==> src/rtl/fetch_predict_pkg.sv <==
// Shared types for the fetch stage: BTB entry, direction counter, IF/ID bundle.
// Struct fields use fixed maximum widths so one package serves every
// parameterisation. Modules use only the low PC_W / INSTR_W bits and keep
// PC_W <= PC_MAX_W and INSTR_W <= INSTR_MAX_W.
package fetch_predict_pkg;

  localparam int PC_MAX_W    = 32;
  localparam int INSTR_MAX_W = 32;

  typedef enum logic [1:0] {
    SNT = 2'b00,
    WNT = 2'b01,
    WT  = 2'b10,
    ST  = 2'b11
  } ctr_e;

  typedef struct packed {
    logic                valid;
    logic [PC_MAX_W-1:0] tag;
    logic [PC_MAX_W-1:0] target;
    ctr_e                ctr;
  } btb_entry_t;

  typedef struct packed {
    logic                   valid;
    logic [PC_MAX_W-1:0]    pc;
    logic [INSTR_MAX_W-1:0] instr;
    logic                   pred_taken;
    logic [PC_MAX_W-1:0]    pred_pc;
  } ifid_t;

  // Saturating 2-bit counter step toward the resolved direction.
  function automatic ctr_e ctr_step(input ctr_e c, input logic taken);
    ctr_e r;
    r = c;
    case (c)
      SNT: r = taken ? WNT : SNT;
      WNT: r = taken ? WT  : SNT;
      WT:  r = taken ? ST  : WNT;
      ST:  r = taken ? ST  : WT;
      default: r = WNT;
    endcase
    return r;
  endfunction

endpackage

==> src/rtl/fetch_predict_btb_table.sv <==
// Direct-mapped BTB: combinational lookup port, synchronous training port.
// A lookup to the index being trained sees the old entry (no bypass).
module btb_table
  import fetch_predict_pkg::*;
#(
  parameter int PC_W        = 16,
  parameter int INSTR_BYTES = 2,
  parameter int ENTRIES     = 16
) (
  input  logic            clk,
  input  logic            reset_n,
  input  logic [PC_W-1:0] lk_pc,
  output logic            lk_taken,
  output logic [PC_W-1:0] lk_target,
  input  logic            upd_valid,
  input  logic [PC_W-1:0] upd_pc,
  input  logic            upd_taken,
  input  logic [PC_W-1:0] upd_target
);

  localparam int OFF_W = $clog2(INSTR_BYTES);
  localparam int IDX_W = $clog2(ENTRIES);
  localparam int TAG_W = PC_W - IDX_W - OFF_W;
  localparam btb_entry_t RST_ENTRY = '{valid: 1'b0, tag: '0, target: '0, ctr: WNT};

  btb_entry_t mem [ENTRIES];

  logic [IDX_W-1:0] lk_idx, up_idx;
  logic [TAG_W-1:0] lk_tag, up_tag;
  btb_entry_t       lk_e, up_e, up_nxt;
  logic             lk_hit, up_hit, up_we;

  assign lk_idx = lk_pc[IDX_W+OFF_W-1:OFF_W];
  assign lk_tag = lk_pc[PC_W-1:IDX_W+OFF_W];
  assign up_idx = upd_pc[IDX_W+OFF_W-1:OFF_W];
  assign up_tag = upd_pc[PC_W-1:IDX_W+OFF_W];
  assign lk_e   = mem[lk_idx];
  assign up_e   = mem[up_idx];

  assign lk_hit    = lk_e.valid && (lk_e.tag[TAG_W-1:0] == lk_tag);
  assign lk_taken  = lk_hit && ((lk_e.ctr == WT) || (lk_e.ctr == ST));
  assign lk_target = lk_e.target[PC_W-1:0];
  assign up_hit    = up_e.valid && (up_e.tag[TAG_W-1:0] == up_tag);

  // Offset bits and the wide upper struct bits carry no information here.
  logic unused_bits;
  assign unused_bits = ^{lk_e, up_e, lk_pc, upd_pc};

  // Training: adjust counter on hit, allocate on a taken miss.
  always_comb begin
    up_we  = 1'b0;
    up_nxt = up_e;
    if (upd_valid) begin
      if (up_hit) begin
        up_we      = 1'b1;
        up_nxt.ctr = ctr_step(up_e.ctr, upd_taken);
        if (upd_taken) up_nxt.target = PC_MAX_W'(upd_target);
      end else if (upd_taken) begin
        up_we         = 1'b1;
        up_nxt.valid  = 1'b1;
        up_nxt.tag    = PC_MAX_W'(up_tag);
        up_nxt.target = PC_MAX_W'(upd_target);
        up_nxt.ctr    = WT;
      end
    end
  end

  // Storage; reset invalidates every entry and drops any same-cycle update.
  always_ff @(posedge clk) begin
    if (!reset_n) begin
      for (int i = 0; i < ENTRIES; i++) mem[i] <= RST_ENTRY;
    end else if (up_we) begin
      mem[up_idx] <= up_nxt;
    end
  end

endmodule

==> src/rtl/fetch_predict.sv <==
// Fetch stage: PC register, next-PC select (redirect > stall > BTB > +N)
// and the IF/ID register with prediction metadata.
module fetch_predict
  import fetch_predict_pkg::*;
#(
  parameter int              PC_W        = 16,
  parameter int              INSTR_W     = 16,
  parameter int              INSTR_BYTES = 2,
  parameter int              BTB_ENTRIES = 16,
  parameter logic [PC_W-1:0] RESET_PC    = '0
) (
  input  logic               clk,
  input  logic               reset_n,
  input  logic               i_stall,
  input  logic               i_redirect,
  input  logic [PC_W-1:0]    i_redirect_pc,
  input  logic               i_upd_valid,
  input  logic [PC_W-1:0]    i_upd_pc,
  input  logic               i_upd_taken,
  input  logic [PC_W-1:0]    i_upd_target,
  output logic [PC_W-1:0]    o_imem_addr,
  input  logic [INSTR_W-1:0] i_imem_rddata,
  output logic               o_ifid_valid,
  output logic [PC_W-1:0]    o_ifid_pc,
  output logic [INSTR_W-1:0] o_ifid_instr,
  output logic               o_ifid_pred_taken,
  output logic [PC_W-1:0]    o_ifid_pred_pc
);

  logic [PC_W-1:0] pc_q, pc_d, seq_pc, fetch_next, lk_target;
  logic            lk_taken;
  ifid_t           ifid_q;

  btb_table #(
    .PC_W       (PC_W),
    .INSTR_BYTES(INSTR_BYTES),
    .ENTRIES    (BTB_ENTRIES)
  ) u_btb (
    .clk       (clk),
    .reset_n   (reset_n),
    .lk_pc     (pc_q),
    .lk_taken  (lk_taken),
    .lk_target (lk_target),
    .upd_valid (i_upd_valid),
    .upd_pc    (i_upd_pc),
    .upd_taken (i_upd_taken),
    .upd_target(i_upd_target)
  );

  assign seq_pc     = pc_q + PC_W'(INSTR_BYTES);
  assign fetch_next = lk_taken ? lk_target : seq_pc;

  // Next PC: redirect wins over stall, stall over the predicted path.
  always_comb begin
    pc_d = fetch_next;
    if (i_redirect)   pc_d = i_redirect_pc;
    else if (i_stall) pc_d = pc_q;
  end

  // PC register.
  always_ff @(posedge clk) begin
    if (!reset_n) pc_q <= RESET_PC;
    else          pc_q <= pc_d;
  end

  // IF/ID: redirect inserts a bubble, stall holds, otherwise capture fetch.
  always_ff @(posedge clk) begin
    if (!reset_n) begin
      ifid_q <= '0;
    end else if (i_redirect) begin
      ifid_q.valid <= 1'b0;
    end else if (!i_stall) begin
      ifid_q.valid      <= 1'b1;
      ifid_q.pc         <= PC_MAX_W'(pc_q);
      ifid_q.instr      <= INSTR_MAX_W'(i_imem_rddata);
      ifid_q.pred_taken <= lk_taken;
      ifid_q.pred_pc    <= PC_MAX_W'(fetch_next);
    end
  end

  logic unused_ifid;
  assign unused_ifid = ^ifid_q;

  assign o_imem_addr       = pc_q;
  assign o_ifid_valid      = ifid_q.valid;
  assign o_ifid_pc         = ifid_q.pc[PC_W-1:0];
  assign o_ifid_instr      = ifid_q.instr[INSTR_W-1:0];
  assign o_ifid_pred_taken = ifid_q.pred_taken;
  assign o_ifid_pred_pc    = ifid_q.pred_pc[PC_W-1:0];

endmodule

==> config.mk <==
export PLATFORM = asap7
export DESIGN_NAME = fetch_predict
export DESIGN_NICKNAME = d
export VERILOG_FILES = /design/src/rtl/fetch_predict_pkg.sv /design/src/rtl/fetch_predict_btb_table.sv /design/src/rtl/fetch_predict.sv
export SDC_FILE = /design/constraint.sdc
export NUM_CORES = 1
export LEC_CHECK = 0
export ABC_CLOCK_PERIOD_IN_PS = 945
export BUFFER_PORTS_ARGS = -buffer_cell BUFx2_ASAP7_75t_R
export CORE_MARGIN = 2
export CORE_UTILIZATION = 63
export CORNER = WC
export CTS_CLUSTER_SIZE = 16
export DETAILED_ROUTE_END_ITERATION = 7
export GPL_TIMING_DRIVEN = 0
export PLACE_DENSITY = 0.94
export SYNTH_ARGS = -nofsm -noshare
export SYNTH_HDL_FRONTEND = slang
export SYNTH_HIERARCHICAL = 1
export SYNTH_MINIMUM_KEEP_SIZE = 0
export SYNTH_SLANG_ARGS = --single-unit
==> constraint.sdc <==
# times in ps, capacitances in fF
create_clock -name clk -period 945 [get_ports clk]
set_input_delay 94.5 -clock clk [delete_from_list [all_inputs] [get_ports clk]]
set_output_delay 94.5 -clock clk [all_outputs]
set_load 1 [all_outputs]
==> metrics, run 1 <==
total iterations of the first detailed-routing run=4; maxcap violations=0; Unique masters post-synth=49; placed inst area=501 um^2; Slew @ Worst Pin=179 ps; layout net count=4504; Clk Latency, worst-skew pair=141 ps; GRT Util Overall=0.192; Final Cell Area=515 um^2; # diodes=0; crit path time final=940 ps; Routability Congestion=0.733; sequential-to-total area share from yosys stat=0.328; M4 WL=4190 um; DR vias=45100; DR DRC count=0; HP Class=input port to register; DR vias/cell=9.62; WL M3=7210 um; fmax=1.06 GHz; largest net degree at the start of global routing=20; post-DP HPWL=12800 um; max-slew violations=0; WL per Instance=3.63 um; Rows=102; hold_buf cts=0; Initial Util=0.637; top_reg_cell synth=DFFHQNx1; Leak=6840 nW; Num CTS Buffers=40; final setup violation count=0; Port-buffer cells=126; CTS max path bufs=3; commonest non-fill, non-tap cells in the layout=DFFHQNx1 (546), AO21x1 (544), INVx1 (538); Crit-path slowest cell=DFFHQNx1; commonest non-fill, non-tap cell in the layout=DFFHQNx1; Pwr Total=1.22 mW; Max-slew headroom=0.441; post-route clock skew=16.0 ps; minimum hold slack=20.5 ps; Mapped Avg Cell Area=0.114 um^2; GR Overflow Total=0; period utilisation layout=0.995; first-pass GRT wire length=23400 um; number of H-tree levels=2; Buf+Inv Stages, Crit Path=8; Worst path most repeated cell=BUFx2; Synth Instances=4267; Syn Nets=4337; CTS clk-pin slew, worst paths=19 ps; Post-CTS Setup Inserts=0; antenna viol nets, final=0; critical-path cell list=INVx1 > BUFx2 > BUFx2 > BUFx2 > BUFx3 > BUFx2 > AO21x1 > XNOR2x2 > AND4x1 > AND5x1 > BUFx6f > BUFx2 > AND3x1 > OR3x1 > AO22x2; synthesis-to-layout area growth=6.16%; startpoint types=register; RSZ-0062 raised after global routing=no; Final Worst Setup Slack=5.14 ps; initial DRC count=1566; CTS root buf=BUFx8; CTS tree=built; core box area=761 um^2; Post-synth ARST share=0; setup TNS=0 ps; PwrDens=2360 mW/mm^2; maximum VDD drop=0.00165 V; Die Ht=31.7 um; Yosys reg bits=546; share of layout cells above drive strength 1=0.298; arrival time at the worst endpoint=1050 ps; synth warn=33; DIE AREA=0.00101 mm^2; vias in the first global route=37800; Routed Wire Length=17000 um; DRT M2 WL=4120 um; CP Max Fanout=10; WP data required=1055 ps; total clock sinks=546; CP top delay family=buffers and inverters; Fin. Hold Viols=0; mapped cell area=485 um^2; status=finished clean; chip width=31.7 um; Setup crit end kind=register; # IOs=136; critical setup path kind=register to register; crit-path max cell delay=111 ps; pre-CTS setup slack=-45.8 ps
power by group:
part,leakage [nW],internal [mW],switching [mW]
Clock,275,0.219,0.194
Sequential,1400,0.551,0.00475
Combinational,5170,0.0964,0.144
Total,6840,0.867,0.343
tightest hold or removal path: cells and delay by family:
kind / cells / cell delay, ps
AOI/OAI and AO/OA: 2 / 58
buffers and inverters: 1 / 23
per-stage QoR:
stage,utilization,std cells
floorplan,-,4267
global placement,0.659,4649
detailed placement,0.659,4649
CTS,0.676,4690
global route,0.676,4690
finish,0.676,4690
cell families (layout without fill, tap and decap cells):
kind of cell	count (synthesis)	after routing	synth area share
AOI/OAI and AO/OA	1269	1269	0.275
DFF	546	546	0.328
xor gates and xnor gates	24	24	0.00800
and+or+nand+nor	1445	1445	0.267
buffers and inverters	983	1150	0.122
layer usage:
layer / vias up / global-route usage / share of wire
M7: - / 0.00426 / 0.0024
M6: 25 / 0.0130 / 0.016
M5: 201 / 0.0739 / 0.069
M4: 1278 / 0.122 / 0.25
M3: 6437 / 0.357 / 0.42
M2: 22300 / 0.384 / 0.24
M1: 14900 / - / -
path summary, 6_finish.rpt:
path	from	endpoint	slack, ps	cells after the start
max reg2reg	o_imem_addr[3]	o_imem_addr[14]	5	15
min	i_redirect_pc[3]	o_imem_addr[3]	20	3
max	o_imem_addr[3]	o_imem_addr[14]	5	15
min reg2reg	u_btb/mem[10][66]	u_btb/mem[10][66]	86	1
layout make-up:
class | instances | area [um^2]
sequential | 546 | 159
buffer | 441 | 35.6
tap | 256 | 7.46
clock inverter | 1 | 0.379
multi-input combinational | 2738 | 267
inverter | 541 | 23.7
clock buffer | 41 | 12.4
fill | 3704 | 247
timing repair buffer | 126 | 9.19
cells in the mapped netlist, drive strengths merged, types with 2 or more instances:
master,instances,area share
DFFHQN,546,0.33
AO21,544,0.098
INV,541,0.049
AND3,492,0.089
NAND2,459,0.084
OA211,444,0.11
BUF,442,0.073
OR3,256,0.046
OA21,124,0.026
OAI21,87,0.021
NOR2,72,0.013
AND2,52,0.0094
OR4,48,0.010
XNOR2,23,0.0077
AND4,22,0.0046
OA33,20,0.0060
OR2,16,0.0029
AND5,11,0.0026
NOR3,9,0.0032
AO22,8,0.0022
AOI21,8,0.0019
AOI211,6,0.0022
AO31,5,0.0024
AO32,5,0.0012
NAND3,5,0.0017
OAI22,5,0.0015
OA31,4,0.0018
AO211,3,0.0014
OR5,3,0.00075
AO221,2,0.00060
AOI22,2,0.00060
state kept, by name (all words and copies together), names as in the netlist:
name               cells
o_ifid_pred_taken      1
o_imem_addr           16
u_btb/mem            480
o_ifid_pred_pc        16
o_ifid_valid           1
o_ifid_instr          16
o_ifid_pc             16
timing repair:
item | 4_1_cts | 5_1_grt
resized for setup | 12 | 13
pin swaps | 1 | 0
setup endpoints to repair | 25 | 25
Note: power is estimated with default switching activity, not from simulation.
==> run 2, diff against run 1 <==
- SETUP_SLACK_MARGIN: unset -> 15.0
==> metrics, run 2 (synthesized netlist as in run 1, its figures left out) <==
DR vias=45200; Die Ht=31.7 um; DIE AREA=0.00101 mm^2; CTS clk-pin slew, worst paths=19 ps; pre-CTS setup slack=-45.8 ps; largest net degree at the start of global routing=17; minimum hold slack=19.4 ps; share of layout cells above drive strength 1=0.299; maxcap violations=0; post-route clock skew=15.6 ps; Max-slew headroom=0.443; Initial Util=0.637; Largest register FFs=480; core box area=761 um^2; commonest non-fill, non-tap cell in the layout=DFFHQNx1; CTS root buf=BUFx8; Setup crit end kind=register; total clock sinks=546; CTS max path bufs=3; status=finished clean; initial DRC count=1592; Leak=6850 nW; HP Class=input port to register; Num CTS Buffers=40; WP data required=1056 ps; period utilisation layout=0.985; DR vias/cell=9.63; synthesis-to-layout area growth=6.22%; first-pass GRT wire length=23400 um; commonest non-fill, non-tap cells in the layout=DFFHQNx1 (546), AO21x1 (544), INVx1 (538); antenna viol nets, final=0; GRT Util Overall=0.192; hold_buf cts=0; GR Overflow Total=0; Rows=102; WL per Instance=3.63 um; Port-buffer cells=126; critical setup path kind=register to register; Clk Latency, worst-skew pair=141 ps; # diodes=0; crit path time final=931 ps; Routability Congestion=0.733; Fin. Hold Viols=0; vias in the first global route=37800; arrival time at the worst endpoint=1042 ps; startpoint types=register; final setup violation count=0; fmax=1.07 GHz; maximum VDD drop=0.00165 V; Final Worst Setup Slack=14.3 ps; Routed Wire Length=17000 um; CP Max Fanout=10; DR DRC count=0; PwrDens=2360 mW/mm^2; number of H-tree levels=2; # IOs=136; chip width=31.7 um; CTS tree=built; post-DP HPWL=12800 um; max-slew violations=0; Largest Register=u_btb/mem; Post-CTS Setup Inserts=0; Slew @ Worst Pin=178 ps; RSZ-0062 raised after global routing=no; layout net count=4505; total iterations of the first detailed-routing run=6
## run 2: cell types whose count changed in the layout (fill, tap and decap cells not counted)
cell	delta
BUFx2	-3
BUFx3	+2
NAND2x2	+1
NAND2x1	-1
BUFx4f	+2
## run 2: critical path: stages, from the launching register on
cell and delay (ps):
DFFHQNx1 112, INVx1 46, BUFx2 58, INVx1 34, BUFx2 61, BUFx2 74, OA211x2 74, OR3x1 47
AND3x1 26, AO21x1 45, XNOR2x2 49, AND5x1 64, BUFx6f 40, BUFx2 54, AND4x1 60, AO21x1 28
OR2x2 26
## run 2: per-layer routing
metal / GRT usage / vias to the layer above / wire [um]
M1: - / 14900 / -
M2: 0.384 / 22200 / 4080
M3: 0.358 / 6555 / 7240
M4: 0.121 / 1258 / 4220
M5: 0.0735 / 231 / 1180
M6: 0.0130 / 18 / 292
M7: 0.00426 / - / 39
## run 2: worst paths after layout
path | start | endpoint | cells after the start | slack, ps
worst max-delay path | o_imem_addr[3] | o_ifid_pred_pc[13] | 16 | 14
worst min-delay path | i_redirect_pc[3] | o_imem_addr[3] | 3 | 19
worst max register to register | o_imem_addr[3] | o_ifid_pred_pc[13] | 16 | 14
worst min register to register | u_btb/mem[15][66] | u_btb/mem[15][66] | 1 | 86
## run 2: repair_timing
| action | CTS | global route |
|---|---|---|
| setup endpoints to repair | 29 | 26 |
| resized for setup | 16 | 16 |
| pin swaps | 1 | 0 |
## run 2: through the flow
stage / power [mW] / std cells / instance area [um^2] / util / TNS, ps
2_1_floorplan: 0.752 / 4267 / 485 / - / 0
3_3_place_gp: 0.806 / 4649 / 501 / 0.659 / -466
3_5_place_dp: 0.808 / 4649 / 501 / 0.659 / -722
4_1_cts: 1.20 / 4691 / 515 / 0.676 / 0
5_1_grt: 1.23 / 4691 / 515 / 0.676 / 0
6_report: 1.22 / 4691 / 515 / 0.676 / 0
## run 2: final cells by class
cell class                 count  area (um^2)
inverter                     541         23.7
sequential                   546          159
timing repair buffer         126         9.19
fill                        3706          246
clock inverter                 1        0.379
multi-input combinational   2738          267
buffer                       442         35.8
clock buffer                  41         12.4
tap                          256         7.46
## run 2: power breakdown
group          switching (mW)  internal, mW
combinational           0.144        0.0965
clock                   0.194         0.219
sequential            0.00476         0.551
total                   0.343         0.867
==> run 3, diff against run 2 <==
- BUFFER_PORTS_ARGS: -buffer_cell BUFx2_ASAP7_75t_R -> -buffer_cell BUFx4_ASAP7_75t_R
==> metrics, run 3 (synthesized netlist as in run 1, its figures left out) <==
Max-slew headroom=0.453; Initial Util=0.637; Die Ht=31.7 um; largest net degree at the start of global routing=17; commonest non-fill, non-tap cell in the layout=DFFHQNx1; placed inst area=505 um^2; setup slack, reg-to-reg=4 ps; crit path time final=941 ps; DR vias/cell=9.64; CP Max Fanout=10; layout net count=4506; DR DRC count=0; core box area=761 um^2; Slew @ Worst Pin=175 ps; CTS root buf=BUFx8; first-pass GRT wire length=23400 um; chip width=31.7 um; status=finished clean; final setup violation count=0; M4 WL=4240 um; post-DP HPWL=12900 um; DIE AREA=0.00101 mm^2; commonest non-fill, non-tap cells in the layout=DFFHQNx1 (546), AO21x1 (544), INVx1 (538); Routability Congestion=0.727; synthesis-to-layout area growth=7.00%; Crit-path slowest cell=BUFx2; WL M3=7360 um; WL per Instance=3.65 um; critical-path cell list=BUFx6f > INVx2 > BUFx2 > BUFx2 > BUFx2 > BUFx2 > BUFx2 > NAND2x1 > OA211x2 > OR3x1 > AND3x1 > AO21x1 > AND2x2 > AO211x2 > OA211x2 > BUFx2; GR Overflow Total=0; Multi-input gate area=267 um^2; DR vias=45200; minimum hold slack=29.1 ps; fin cells=4693; setup TNS=0 ps; HP Class=input port to register; initial DRC count=1600; Clk Latency, worst-skew pair=140 ps; period utilisation layout=0.996; max-slew violations=0; Pwr Total=1.22 mW; startpoint types=register; PwrDens=2360 mW/mm^2; vias in the first global route=37800; number of H-tree levels=2; Final Worst Setup Slack=3.53 ps; pre-CTS setup slack=-44.7 ps; final core utilization=0.681; DRT M2 WL=4080 um; Largest register FFs=480; post-route clock skew=14.5 ps; CTS max path bufs=3; Fin. Hold Viols=0; CP top delay family=buffers and inverters; Largest Register=u_btb/mem; # fillers=3694; FF/Latch Area=159 um^2; share of layout cells above drive strength 1=0.299; # IOs=136; Port-buffer cells=126; Leak=6990 nW; antenna viol nets, final=0; Placed Cells=4649; Buf+Inv Stages, Crit Path=8; total iterations of the first detailed-routing run=8; # diodes=0; crit-path max cell delay=86 ps; maximum VDD drop=0.00153 V; total clock sinks=546; CTS tree=built; Rows=102; arrival time at the worst endpoint=1077 ps; Setup crit end kind=register; critical setup path kind=register to register; Final Cell Area=519 um^2; GRT Util Overall=0.192; Routed Wire Length=17100 um; Num CTS Buffers=40; RSZ-0062 raised after global routing=no; fmax=1.06 GHz; Worst path most repeated cell=BUFx2; WP data required=1080 ps; maxcap violations=0; CTS clk-pin slew, worst paths=21 ps
==> run 3: path summary, 6_finish.rpt <==
check	from	end	cells past startpoint
worst max-delay path	o_imem_addr[1]	o_imem_addr[5]	16
worst min-delay path	i_redirect_pc[3]	o_imem_addr[3]	3
worst max register to register	o_imem_addr[1]	o_imem_addr[5]	16
worst min register to register	u_btb/mem[11][66]	u_btb/mem[11][66]	1
==> run 3: layer usage <==
layer | part of all wire | track usage
M3 | 0.43 | 0.365
M4 | 0.25 | 0.125
M2 | 0.24 | 0.379
M7 | 0.0016 | 0.00149
M6 | 0.012 | 0.00563
M5 | 0.070 | 0.0719
==> run 3: final cells by class <==
type | count | share of cell area
flip-flops and latches | 546 | 0.307
clock inverters | 1 | 0.000787
multi-input cells | 2738 | 0.514
repair buffers | 127 | 0.0249
plain buffers | 442 | 0.0688
clock buffers | 42 | 0.0241
inverters | 541 | 0.0458
well taps | 256 | 0.0144
==> run 3: where the power goes <==
group          switching [mW]  internal [mW]  leakage, nW  total (mW)
sequential            0.00467          0.551         1400       0.558
clock                   0.195          0.220          275       0.415
combinational           0.145          0.101         5320       0.251
==> run 3: timing repair <==
action | CTS | global route
hold buffers | 0 | 0
resized for setup | 16 | 12
setup endpoints to repair | 29 | 22
pin swaps | 1 | 0
setup buffers | 0 | 1
cloned | 0 | 0
==> run 3: tightest hold or removal path: stages <==
cell and delay [ps]:
BUFx4 34, AO21x1 29, AO21x1 29
